## src/rtl/packet_tx.sv

```systemverilog
// packet_tx: BEEF packet transmitter, input byte FIFO plus framing FSM.
// Optional error injection is compiled in with PKT_TX_ERR_INJECT_EN.
module packet_tx #(
   parameter int         FIFO_DEPTH = 16,
   parameter int         MIN_GAP    = 0,
   parameter logic [7:0] IDLE_BYTE  = 8'h00
) (
   input  logic       clk,
   input  logic       reset,
   input  logic       in_valid,
   input  logic [7:0] in_data,
   output logic       in_ready,
`ifdef PKT_TX_ERR_INJECT_EN
   input  logic [1:0] inject_err,
`endif
   output logic       tx_valid,
   output logic [7:0] tx_data,
   output logic       tx_sop,
   output logic       tx_eop,
   output logic       sub_err,
   output logic       adj_flag
);

   localparam int AW = $clog2(FIFO_DEPTH);
   localparam int CW = AW + 1;
   localparam int GW = (MIN_GAP > 1) ? $clog2(MIN_GAP) : 1;
   localparam logic [GW-1:0] GAP_LAST = GW'((MIN_GAP > 0) ? MIN_GAP - 1 : 0);
   localparam logic [7:0] SYNC0 = 8'hBE;
   localparam logic [7:0] SYNC1 = 8'hEF;

   typedef enum logic [2:0] {
      IDLE, LOAD, HDR0, HDR1, BODY, CSUM, GAP
   } state_t;

   state_t        state;
   logic [7:0]    mem [FIFO_DEPTH];
   logic [AW-1:0] wr_ptr;
   logic [AW-1:0] rd_ptr;
   logic [CW-1:0] count;
   logic          push;
   logic          pop;
   logic [7:0]    wr_byte;
   logic [7:0]    rd_byte;
   logic [7:0]    body [8];
   logic [2:0]    cnt;
   logic [7:0]    sum;
   logic          adj;
   logic          dup;
   logic [GW-1:0] gap_cnt;
   logic [7:0]    sum_nx;
   logic [7:0]    fix_amt;
   logic [7:0]    b7_fix;
   logic [7:0]    sum_fix;
   logic [7:0]    csum_tx;
   logic [2:0]    last_idx;
   logic [1:0]    inj;
   logic          start;

   function automatic logic is_sync(input logic [7:0] b);
      return (b == SYNC0) || (b == SYNC1);
   endfunction

   assign in_ready = count < CW'(FIFO_DEPTH);
   assign push     = in_valid & in_ready;
   assign pop      = (state == LOAD);
   assign wr_byte  = is_sync(in_data) ? 8'h00 : in_data;
   assign rd_byte  = mem[rd_ptr];
   assign start    = (state == IDLE) && (count >= CW'(8));

`ifdef PKT_TX_ERR_INJECT_EN
   // Latch the injection mode once per packet, at the IDLE->LOAD step.
   always_ff @(posedge clk) begin
      if (reset)
         inj <= 2'b00;
      else if (start)
         inj <= inject_err;
   end
`else
   assign inj = 2'b00;
`endif

   // Running sum, last-byte fix-up that keeps sync bytes off the checksum.
   always_comb begin
      sum_nx  = sum + rd_byte;
      fix_amt = 8'd0;
      if (is_sync(sum_nx))
         fix_amt = is_sync(rd_byte + 8'd1) ? 8'd2 : 8'd1;
      b7_fix  = rd_byte + fix_amt;
      sum_fix = sum_nx + fix_amt;
      csum_tx = sum;
      if (inj == 2'b01)
         csum_tx = is_sync(sum + 8'd1) ? sum + 8'd2 : sum + 8'd1;
      last_idx = (inj == 2'b10) ? 3'd6 : 3'd7;
   end

   // Input FIFO with sync-byte substitution and occupancy count.
   always_ff @(posedge clk) begin
      if (reset) begin
         wr_ptr  <= '0;
         rd_ptr  <= '0;
         count   <= '0;
         sub_err <= 1'b0;
      end else begin
         sub_err <= push & is_sync(in_data);
         if (push) begin
            mem[wr_ptr] <= wr_byte;
            wr_ptr      <= wr_ptr + AW'(1);
         end
         if (pop)
            rd_ptr <= rd_ptr + AW'(1);
         case ({push, pop})
            2'b10:   count <= count + CW'(1);
            2'b01:   count <= count - CW'(1);
            default: ;
         endcase
      end
   end

   // Framing FSM; outputs are registered alongside the state.
   always_ff @(posedge clk) begin
      if (reset) begin
         state    <= IDLE;
         cnt      <= 3'd0;
         sum      <= 8'd0;
         adj      <= 1'b0;
         dup      <= 1'b0;
         gap_cnt  <= '0;
         tx_valid <= 1'b0;
         tx_data  <= IDLE_BYTE;
         tx_sop   <= 1'b0;
         tx_eop   <= 1'b0;
         adj_flag <= 1'b0;
      end else begin
         unique case (state)
            IDLE: begin
               if (start) begin
                  state <= LOAD;
                  cnt   <= 3'd0;
                  sum   <= 8'd0;
                  adj   <= 1'b0;
                  dup   <= 1'b0;
               end
            end
            LOAD: begin
               cnt <= cnt + 3'd1;
               if (cnt == 3'd7) begin
                  body[7]  <= b7_fix;
                  sum      <= sum_fix;
                  adj      <= (fix_amt != 8'd0);
                  state    <= HDR0;
                  tx_valid <= 1'b1;
                  tx_data  <= SYNC0;
                  tx_sop   <= 1'b1;
               end else begin
                  body[cnt] <= rd_byte;
                  sum       <= sum_nx;
               end
            end
            HDR0: begin
               state   <= HDR1;
               tx_sop  <= 1'b0;
               tx_data <= SYNC1;
            end
            HDR1: begin
               state   <= BODY;
               cnt     <= 3'd0;
               tx_data <= body[0];
            end
            BODY: begin
               if (cnt == last_idx) begin
                  if ((inj == 2'b11) && !dup) begin
                     dup     <= 1'b1;
                     tx_data <= body[cnt];
                  end else begin
                     state    <= CSUM;
                     tx_data  <= csum_tx;
                     tx_eop   <= 1'b1;
                     adj_flag <= adj;
                  end
               end else begin
                  cnt     <= cnt + 3'd1;
                  tx_data <= body[cnt + 3'd1];
               end
            end
            CSUM: begin
               tx_valid <= 1'b0;
               tx_data  <= IDLE_BYTE;
               tx_eop   <= 1'b0;
               adj_flag <= 1'b0;
               gap_cnt  <= '0;
               state    <= (MIN_GAP > 0) ? GAP : IDLE;
            end
            GAP: begin
               gap_cnt <= gap_cnt + GW'(1);
               if (gap_cnt == GAP_LAST)
                  state <= IDLE;
            end
            default: state <= IDLE;
         endcase
      end
   end

endmodule
```

## config.mk

```make
export PLATFORM = ihp-sg13g2
export DESIGN_NAME = packet_tx
export DESIGN_NICKNAME = d
export VERILOG_FILES = /design/src/rtl/packet_tx.sv
export SDC_FILE = /design/constraint.sdc
export NUM_CORES = 1
export LEC_CHECK = 0
export ABC_AREA = 1
export BUFFER_PORTS_ARGS = -buffer_cell sg13g2_buf_1
export CAP_MARGIN = 25
export CORE_MARGIN = 25
export CORE_UTILIZATION = 62
export DETAILED_ROUTE_END_ITERATION = 8
export GPL_TIMING_DRIVEN = 0
export PLACE_DENSITY = 0.83
export SLEW_MARGIN = 10
export SYNTH_ARGS = -nofsm -noshare
export SYNTH_HDL_FRONTEND = slang
export SYNTH_SLANG_ARGS = --single-unit
```

## constraint.sdc

```tcl
create_clock -name clk -period 3.3 [get_ports clk]
set_input_delay 0.165 -clock clk [delete_from_list [all_inputs] [get_ports clk]]
set_output_delay 0.165 -clock clk [all_outputs]
set_load 0.02 [all_outputs]
```

==> results by group, run 1 <==
Setup path
  • Class of the most critical setup path: reg2reg
  • Slowest stage cell on the critical path: dfrbpq_2
  • Dominant delay contributor by cell family on the critical path: simple AND/OR/NAND/NOR gates
  • Data required time at the worst endpoint: around 3500 ps
  • Worst path buffer plus inverter count: 8
  • Largest fanout on the critical path: 8
  • Maximum cell stage delay along the critical path: around 210 ps
  • Arrival time at the worst endpoint: ~3300 ps
  • Sort of element at the end of the critical path: flip-flop
  • Startpoint types: flip-flop

Global route
  • Via count of the first global-routing pass: 10300
  • Residual overflow from global routing: 0
  • Initial antenna violation count: 0
  • First-pass GRT wire length: just over 70000 um
  • Maximum number of pins on one net before global-route repair: 9
  • Total global routing track utilization: 0.112

Timing
  • Final period util: 0.947
  • Post-Route Skew: around 7.6 ps
  • Slew @ Worst Pin: roughly 440 ps
  • Unrepaired setup endpoints after global routing: true
  • Number of slew-limit violations in the final report: 0
  • Number of max-fanout violations in the final report: 0
  • Hold slack: 77.6 ps
  • Worst Setup Slack, final: roughly 180 ps
  • Final number of hold-violating endpoints: 0
  • Max Freq: 0.320 GHz
  • Worst slew margin relative to its limit: 0.825
  • Clock period minus worst slack: roughly 3100 ps
  • Endpoints failing setup: 0

Drt
  • Post-route ant nets: 0
  • Violation count after the first detailed-route iteration: between 800 and 900
  • Detail-routed via count per cell: 5.99
  • Wire length on Metal3: approximately 20000 um
  • Post-detailed-routing wire length: about 47000 um
  • DRT Pass-1 Iters: 5
  • # DRC: 0
  • Metal4 routed WL: between 3000 and 4000 um
  • Metal2 wire length: ~23000 um
  • Via count: roughly 11000
  • Routed wire per std cell: 26.1 um

Cells and area
  • Final nets: between 1500 and 2000
  • Area grow syn2layout: 20.4%
  • Antenna Cells: 0
  • Post-layout util: 0.755
  • Final design instance area without fill: around 26000 um^2
  • Most frequent standard cell in the layout excluding fill and tap cells: nand2_1
  • Count of filler cells inserted in the layout: 1493
  • Ratio of cells with drive above 1 in the final layout: 0.0649
  • Post-Layout Cell Count: roughly 1800
  • Commonest non-fill, non-tap cells in the layout: 344 x nand2_1, 238 x tiehi, 236 x dfrbpq_1

Place
  • Cells after DPL: roughly 1800
  • Detail Placement HPWL: between 30000 and 40000 um
  • DP Worst Slack: -662 ps
  • Placed Area: between 20000 and 25000 um^2
  • Number of port buffers: 23
  • GP Congestion: 0.471

Outcome
  • Run status: complete, no violations

Yosys
  • Warnings, synthesis: 1
  • Number of cells produced by synthesis: 1423
  • Post-synth top area share: 0.539
  • Post-synthesis sequential area ratio: 0.539
  • Yosys top cell by area: dfrbpq_1
  • Syn Std Cell Area: ~22000 um^2
  • Post-synthesis average cell area: approximately 15 um^2
  • Synthesis-stage register bit count: between 200 and 250
  • Cell variety after synth: 33
  • Area contributors post-synth: dfrbpq_1 54%, nand2_1 12%, o21ai_1 7.9%, a21oi_1 5.0%, nand3_1 4.4%

Clock network
  • Cell at the root of the clock tree: buf_8
  • Clock edge transition at the registers on the reported setup and hold paths: approximately 30 ps
  • Inserted Clock Buffers: 39
  • Clock net sink count: 238
  • TritonCTS clock tree: done
  • Worst-Skew Late Latency: between 200 and 300 ps
  • Htree depth: 3
  • Clock tree buffer depth: 3

Floorplan
  • Area of the die: between 50000 and 60000 um^2
  • Starting density of the core: 0.627
  • Tapcells: 0
  • Cell Rows: 49
  • Die boundary height: 237 um
  • # IOs: 25
  • Area of the core region: 34500 um^2
  • Die extent in x: 237 um

Power
  • Total power density per cell area: between 300 and 400 nW/um^2
  • Maximum vdd drop: 8160 uV
  • Reported leakage power: about 0.68 uW

Min path
  • Worst min path class: in2reg

Job
  • Maximum Capacitance Violations: 0
## state kept, by name, indices dropped and copies added, names as in the netlist, named ones only
register / cells
tx_data: 8
sub_err: 1
adj: 1
rd_ptr: 4
wr_ptr: 4
tx_valid: 1
cnt: 3
tx_sop: 1
count: 5
gap_cnt: 1
sum: 8
tx_eop: 1
body: 64
adj_flag: 1
state: 3
mem: 128
## per-stage QoR
| stage | TNS [ps] | total power (uW) |
|---|---|---|
| floorplan | 0 | 6070 |
| global placement | 0 | 6510 |
| detailed placement | -13740 | 6650 |
| CTS | 0 | 9130 |
| global route | -286 | 9590 |
| finish | 0 | 9250 |
## area by class of cell
| cell class | count | area (um^2) | share of cell area |
|---|---|---|---|
| clock buffer | 41 | 1660 | 0.0639 |
| tie | 238 | 1730 | 0.0663 |
| multi-input combinational | 1000 | 8560 | 0.329 |
| buffer | 72 | 780 | 0.0300 |
| clock inverter | 1 | 7.26 | 0.000279 |
| sequential | 238 | 11700 | 0.448 |
| inverter | 112 | 633 | 0.0243 |
| timing repair buffer | 117 | 1000 | 0.0385 |
## timing repair
action | CTS | global route
resized for setup | 12 | 26
setup buffers | 6 | 17
pin swaps | 3 | 22
setup endpoints to repair | 64 | 60
hold buffers | 0 | 0
## synth_stat cells, drive strengths merged
library cell / instances
a21o: 1
a21oi: 123
a221oi: 8
a22oi: 14
and2: 6
and3: 1
buf: 72
dfrbpq: 238
inv: 112
nand2: 358
nand2b: 30
nand3: 106
nand3b: 15
nand4: 9
nor2: 100
nor2b: 6
nor3: 15
nor4: 2
o21ai: 189
tiehi: 1
xnor2: 12
xor2: 5
## final timing paths
check,startpoint,to,slack (ps),depth (start not counted)
setup reg to reg,flip-flop,body[2][7],180,27
hold / removal,reset,adj_flag,80,2
setup / recovery,flip-flop,body[2][7],180,27
hold reg to reg,mem[7][5],mem[7][5],290,2
## routing by layer
layer	track usage	share of wire
Metal5	0	0.0034
Metal2	0.279	0.49
Metal4	0.0104	0.082
Metal3	0.169	0.43
## cells by family (layout without fill, tap and decap cells)
family | after synthesis | in the layout | share of synthesized area
AOI/OAI and AO/OA | 335 | 335 | 0.145
xor gates and xnor gates | 17 | 17 | 0.0114
buffers and inverters | 184 | 343 | 0.0653
DFF | 238 | 238 | 0.539
other | 1 | 238 | 0.000336
and+or+nand+nor | 648 | 648 | 0.239
## power breakdown
part           switching, uW  internal (uW)
clock network            831           1610
registers                197           4600
logic                   1270            745
total                   2300           6950
No activity file was read; power rests on OpenSTA's default activity.
==> run 2: changes to the inputs <==
--- a/config.mk
+++ b/config.mk
@@ -8,7 +8,7 @@
 export ABC_AREA = 1
 export BUFFER_PORTS_ARGS = -buffer_cell sg13g2_buf_1
 export CAP_MARGIN = 25
-export CORE_MARGIN = 25
+export CORE_MARGIN = 20
 export CORE_UTILIZATION = 62
 export DETAILED_ROUTE_END_ITERATION = 8
 export GPL_TIMING_DRIVEN = 0
==> run 2 against run 1 <==
Against the previous run:
- design area rose by 0.73%
- critical path type unchanged
- critical path depth down 3
- clock power about the same
- clock-buffer cell count unchanged
- critical endpoint is now body[6][7]
==> results by group, run 2 (synthesized netlist as in run 1, its figures left out) <==
Outcome
  • Run status: complete, no violations

Clock network
  • TritonCTS clock tree: done
  • Worst-Skew Late Latency: roughly 300 ps
  • Inserted Clock Buffers: 39
  • Clock edge transition at the registers on the reported setup and hold paths: ~20 ps
  • Clock tree buffer depth: 3
  • Cell at the root of the clock tree: buf_8
  • Hold Buf Count CTS: 0
  • Clock net sink count: between 200 and 250
  • Htree depth: 3

Drt
  • Metal2 wire length: 23600 um
  • Violation count after the first detailed-route iteration: 777
  • Detail-routed via count per cell: ~6.1
  • Via count: approximately 11000
  • Routed wire per std cell: roughly 27 um
  • # DRC: 0
  • DRT Pass-1 Iters: 4
  • Post-route ant nets: 0
  • Wire length on Metal3: 21100 um
  • Metal4 routed WL: ~3700 um
  • Post-detailed-routing wire length: about 48000 um
  • Uppermost layer routed: Metal5

Setup path
  • Sort of element at the end of the critical path: flip-flop
  • Data required time at the worst endpoint: roughly 3500 ps
  • Arrival time at the worst endpoint: between 3000 and 4000 ps
  • Class of the most critical setup path: reg2reg
  • Largest fanout on the critical path: 8
  • Startpoint types: flip-flop

Global route
  • Initial antenna violation count: 0
  • Maximum number of pins on one net before global-route repair: 9
  • Total global routing track utilization: 0.123
  • First-pass GRT wire length: between 70000 and 80000 um
  • Residual overflow from global routing: 0
  • Via count of the first global-routing pass: roughly 11000

Timing
  • Hold slack: 45.4 ps
  • Post-Route Skew: between 9 and 10 ps
  • Worst slew margin relative to its limit: 0.811
  • Final period util: 0.957
  • Max Freq: approximately 0.32 GHz
  • Endpoints failing setup: 0
  • Number of slew-limit violations in the final report: 0
  • Clock period minus worst slack: approximately 3200 ps
  • Sum Neg Setup Slack: 0 ps
  • Number of max-fanout violations in the final report: 0
  • Slew @ Worst Pin: about 470 ps
  • Final number of hold-violating endpoints: 0

Cells and area
  • Largest regs: mem (128), body (64)
  • Register with the highest flop count: mem
  • Commonest non-fill, non-tap cells in the layout: 338 x nand2_1, 238 x tiehi, 236 x dfrbpq_1
  • Post-Layout Cell Count: between 1500 and 2000
  • Area grow syn2layout: 21.3%
  • Post-layout util: 0.776
  • Final nets: approximately 1800
  • Most frequent standard cell in the layout excluding fill and tap cells: nand2_1
  • Number of flip-flops under the largest register name: ~130
  • Antenna Cells: 0
  • Ratio of cells with drive above 1 in the final layout: 0.0709

Floorplan
  • Die boundary height: about 230 um
  • Tapcells: 0
  • # IOs: 25
  • Area of the die: between 50000 and 60000 um^2
  • Die extent in x: about 230 um
  • Starting density of the core: 0.640
  • Cell Rows: 48
  • Area of the core region: between 30000 and 40000 um^2

Place
  • GP Congestion: 0.474
  • Cells after DPL: approximately 1800
  • Number of port buffers: 23
  • Detail Placement HPWL: between 30000 and 40000 um

Job
  • Maximum Capacitance Violations: 0

Power
  • Total power density per cell area: about 350 nW/um^2
  • Maximum vdd drop: between 4000 and 5000 uV
  • Overall power consumption: around 9300 uW
  • Reported leakage power: 0.642 uW

Min path
  • Start point of the worst hold path: reset
  • Worst min path class: in2reg
## run 2: cell count changes in the layout (fill, tap and decap cells not counted), sizes merged
cell  change
buf       +1
## run 2: area by class of cell
cell class | instances | area, um^2
inverter | 112 | 633
clock inverter | 1 | 7.26
multi-input combinational | 1000 | 8590
clock buffer | 41 | 1660
sequential | 238 | 11700
tie | 238 | 1730
fill | 1401 | 7560
timing repair buffer | 118 | 1140
buffer | 72 | 806
## run 2: stage by stage
stage	setup slack, ps	cell area, um^2
detailed placement	-1120	24000
global route	-5.27	26200
finish	142	26200
CTS	13.4	25900
global placement	266	23500
floorplan	945	23300
## run 2: report_power, final
part | switching (uW) | internal (uW)
Sequential | 192 | 4600
Clock | 846 | 1610
Combinational | 1280 | 760
Total | 2320 | 6960
## run 2: final timing paths
check	to	slack, ps	cells after the start
setup reg to reg	body[6][7]	140	24
setup / recovery	body[6][7]	140	24
hold reg to reg	mem[1][2]	290	2
hold / removal	adj_flag	50	2
## run 2: repair_timing
action / 4_1_cts / 5_1_grt
pin swaps: 8 / 15
hold endpoints to repair: 0 / 0
setup endpoints to repair: 72 / 66
setup buffers: 15 / 9
resized for setup: 24 / 37
## run 2: worst max-delay path, cell delays in order, from the launching register on
cell	delay, ps
dfrbpq_2	200
inv_4	40
buf_4	120
buf_4	120
buf_2	140
buf_2	140
buf_4	130
a21oi_1	50
a221oi_1	180
o21ai_1	100
nand2_2	80
xnor2_1	150
xor2_1	230
nor2b_2	170
nand3_1	150
nand2_2	70
nand3_1	170
nor3_2	140
nand3_1	110
buf_4	110
buf_8	80
xnor2_1	140
buf_8	130
nand2_1	50
nand2_1	40
## run 2: layer usage
layer,global-route usage,vias to the layer above
Metal2,0.304,5102
Metal5,0,-
Metal4,0.00692,4
Metal1,-,5457
Metal3,0.193,577
==> run 3: changes to the inputs <==
--- a/config.mk
+++ b/config.mk
@@ -9,10 +9,11 @@
 export BUFFER_PORTS_ARGS = -buffer_cell sg13g2_buf_1
 export CAP_MARGIN = 25
 export CORE_MARGIN = 20
-export CORE_UTILIZATION = 62
+export CORE_UTILIZATION = 50
+export CTS_BUF_LIST = sg13g2_buf_4
 export DETAILED_ROUTE_END_ITERATION = 8
 export GPL_TIMING_DRIVEN = 0
-export PLACE_DENSITY = 0.83
+export PLACE_DENSITY = 0.68
 export SLEW_MARGIN = 10
 export SYNTH_ARGS = -nofsm -noshare
 export SYNTH_HDL_FRONTEND = slang
==> run 3 against run 2 <==
Against the previous run:
- critical path depth increased by 5
- via count decreased by 6.3%
- utilization decreased by 18 points
- first-iteration DRC count decreased by 28%
- worst setup slack improved by 49 ps
==> results by group, run 3 (synthesized netlist as in run 1, its figures left out) <==
Outcome
  • Run status: complete, no violations

Floorplan
  • Area of the core region: ~42000 um^2
  • Area of the die: 61500 um^2
  • Die boundary height: about 250 um
  • Tapcells: 0
  • Cell Rows: 54
  • Starting density of the core: 0.511
  • # IOs: 25
  • Die extent in x: 248 um

Place
  • GP Congestion: around 0.47
  • Number of port buffers: 23
  • Detail Placement HPWL: 36300 um
  • Cells after DPL: roughly 1800
  • Placed Area: ~24000 um^2

Drt
  • Wire length on Metal3: about 22000 um
  • Routed wire per std cell: 24.9 um
  • # DRC: 0
  • Post-route ant nets: 0
  • Post-detailed-routing wire length: roughly 46000 um
  • Detail-routed via count per cell: around 5.6
  • Violation count after the first detailed-route iteration: 563
  • Metal4 routed WL: 1780 um
  • Via count: ~10000
  • DRT Pass-1 Iters: 5
  • Metal2 wire length: 22300 um

Power
  • Share of power burned in the clock network: 0.171
  • Sequential share of power: 0.585
  • Total power density per cell area: between 300 and 400 nW/um^2
  • Internal power summed over all cells: 5980 uW
  • Switching share of power: 0.264
  • Switching power total: 2150 uW
  • Reported leakage power: 1.16 uW
  • Maximum vdd drop: about 6700 uV
  • Combinational power share: 0.244

Min path
  • Number of stages on the worst hold path: 3
  • Start point of the worst hold path: in_data[5]
  • Worst min path class: in2reg
  • Hold Path Sink: mem[8][5]

Setup path
  • Class of the most critical setup path: reg2reg
  • Sort of element at the end of the critical path: flip-flop
  • Slowest stage cell on the critical path: dfrbpq_1
  • Worst reg-to-reg path cell count: 29
  • Reg2Reg Capture Point: body[4][7]
  • Data required time at the worst endpoint: 3570 ps
  • Critical path's most frequent cell: nand2_2
  • Reg2Reg Setup Slack: around 190 ps
  • Maximum cell stage delay along the critical path: roughly 220 ps
  • Startpoint types: flip-flop
  • Largest fanout on the critical path: 8
  • Arrival time at the worst endpoint: ~3400 ps

Timing
  • Endpoints failing setup: 0
  • Clock period minus worst slack: between 3000 and 4000 ps
  • Final period util: 0.942
  • Hold slack: approximately 97 ps
  • Max Freq: 0.322 GHz
  • Number of max-fanout violations in the final report: 0
  • Final number of hold-violating endpoints: 0
  • Worst slew margin relative to its limit: 0.794
  • Slew @ Worst Pin: 516 ps
  • Number of slew-limit violations in the final report: 0
  • Post-Route Skew: approximately 19 ps

Cells and area
  • Post-Layout Cell Count: about 1900
  • Ratio of cells with drive above 1 in the final layout: 0.0752
  • Area grow syn2layout: 17.3%
  • Commonest non-fill, non-tap cells in the layout: 344 x nand2_1, 238 x tiehi, 237 x dfrbpq_1
  • Final design instance area without fill: 25400 um^2
  • Most frequent standard cell in the layout excluding fill and tap cells: nand2_1
  • Antenna Cells: 0
  • Final nets: approximately 1800
  • Register with the highest flop count: mem
  • Largest regs: mem (128), body (64)
  • Number of flip-flops under the largest register name: ~130

Clock network
  • Clock edge transition at the registers on the reported setup and hold paths: around 50 ps
  • Worst-Skew Late Latency: approximately 390 ps
  • Clock tree buffer depth: 3
  • TritonCTS clock tree: done
  • Cell at the root of the clock tree: buf_4
  • Htree depth: 3
  • Clock net sink count: 238
  • Inserted Clock Buffers: 52

Global route
  • Residual overflow from global routing: 0
  • Maximum number of pins on one net before global-route repair: 9
  • First-pass GRT wire length: roughly 70000 um
  • Total global routing track utilization: 0.0999
  • Initial antenna violation count: 0
  • Via count of the first global-routing pass: roughly 11000

Job
  • Maximum Capacitance Violations: 0
## run 3: worst max-delay path by stage
stage / start / end / slack [ps] / cells past startpoint
finish: flip-flop / body[4][7] / 190 / 29
global placement: flip-flop / body[6][1] / 210 / 17
detailed placement: flip-flop / body[4][7] / -610 / 27
CTS: flip-flop / body[6][3] / 10 / 23
floorplan: flip-flop / body[0][7] / 950 / 26
global route: flip-flop / body[6][3] / -20 / 26
## run 3: layer usage
metal | vias to the layer above | track usage | share of wire
Metal1 | 5501 | - | -
Metal4 | 0 | 0.000852 | 0.038
Metal3 | 264 | 0.174 | 0.48
Metal5 | - | 0 | 0
Metal2 | 4676 | 0.230 | 0.48
## run 3: cell type report
| class | instances | area, um^2 |
|---|---|---|
| plain buffers | 72 | 780 |
| clock buffers | 57 | 827 |
| clock inverters | 25 | 154 |
| fillers | 2345 | 17000 |
| inverters | 112 | 631 |
| multi-input cells | 1000 | 8570 |
| flip-flops and latches | 238 | 11700 |
| tie cells | 238 | 1730 |
| repair buffers | 120 | 1010 |
## run 3: worst max-delay path: cells and delay by family, from the launching register on
| kind | cells | cell delay, ps |
|---|---|---|
| buf+inv | 6 | 730 |
| xor+xnor | 1 | 160 |
| compound gates | 3 | 320 |
| simple gates | 19 | 1590 |
| flops | 1 | 220 |
## run 3: stage by stage
stage / power (uW) / setup WS (ps) / TNS [ps] / utilization
5_1_grt: 8510 / -19.7 / -100 / 0.599
4_1_cts: 8060 / 14.9 / 0 / 0.594
3_3_place_gp: 6530 / 213 / 0 / 0.556
6_report: 8130 / 191 / 0 / 0.599
3_5_place_dp: 6630 / -608 / -14260 / 0.568
2_1_floorplan: 6070 / 945 / 0 / -
## run 3: what timing repair did
item,CTS,global route
setup endpoints to repair,64,64
gates resized for setup,14,18
hold buffers,1,0
hold endpoints to repair,1,0
setup buffers,7,18
pin swaps,5,13
## run 3: power by group through the flow
stage               registers, uW  logic, uW  clock network [uW]
finish                       4760       1980                1390
global route                 4790       2220                1510
CTS                          4750       1900                1400
detailed placement           4810       1830                   0
global placement             4800       1730                   0
floorplan                    4770       1300                   0
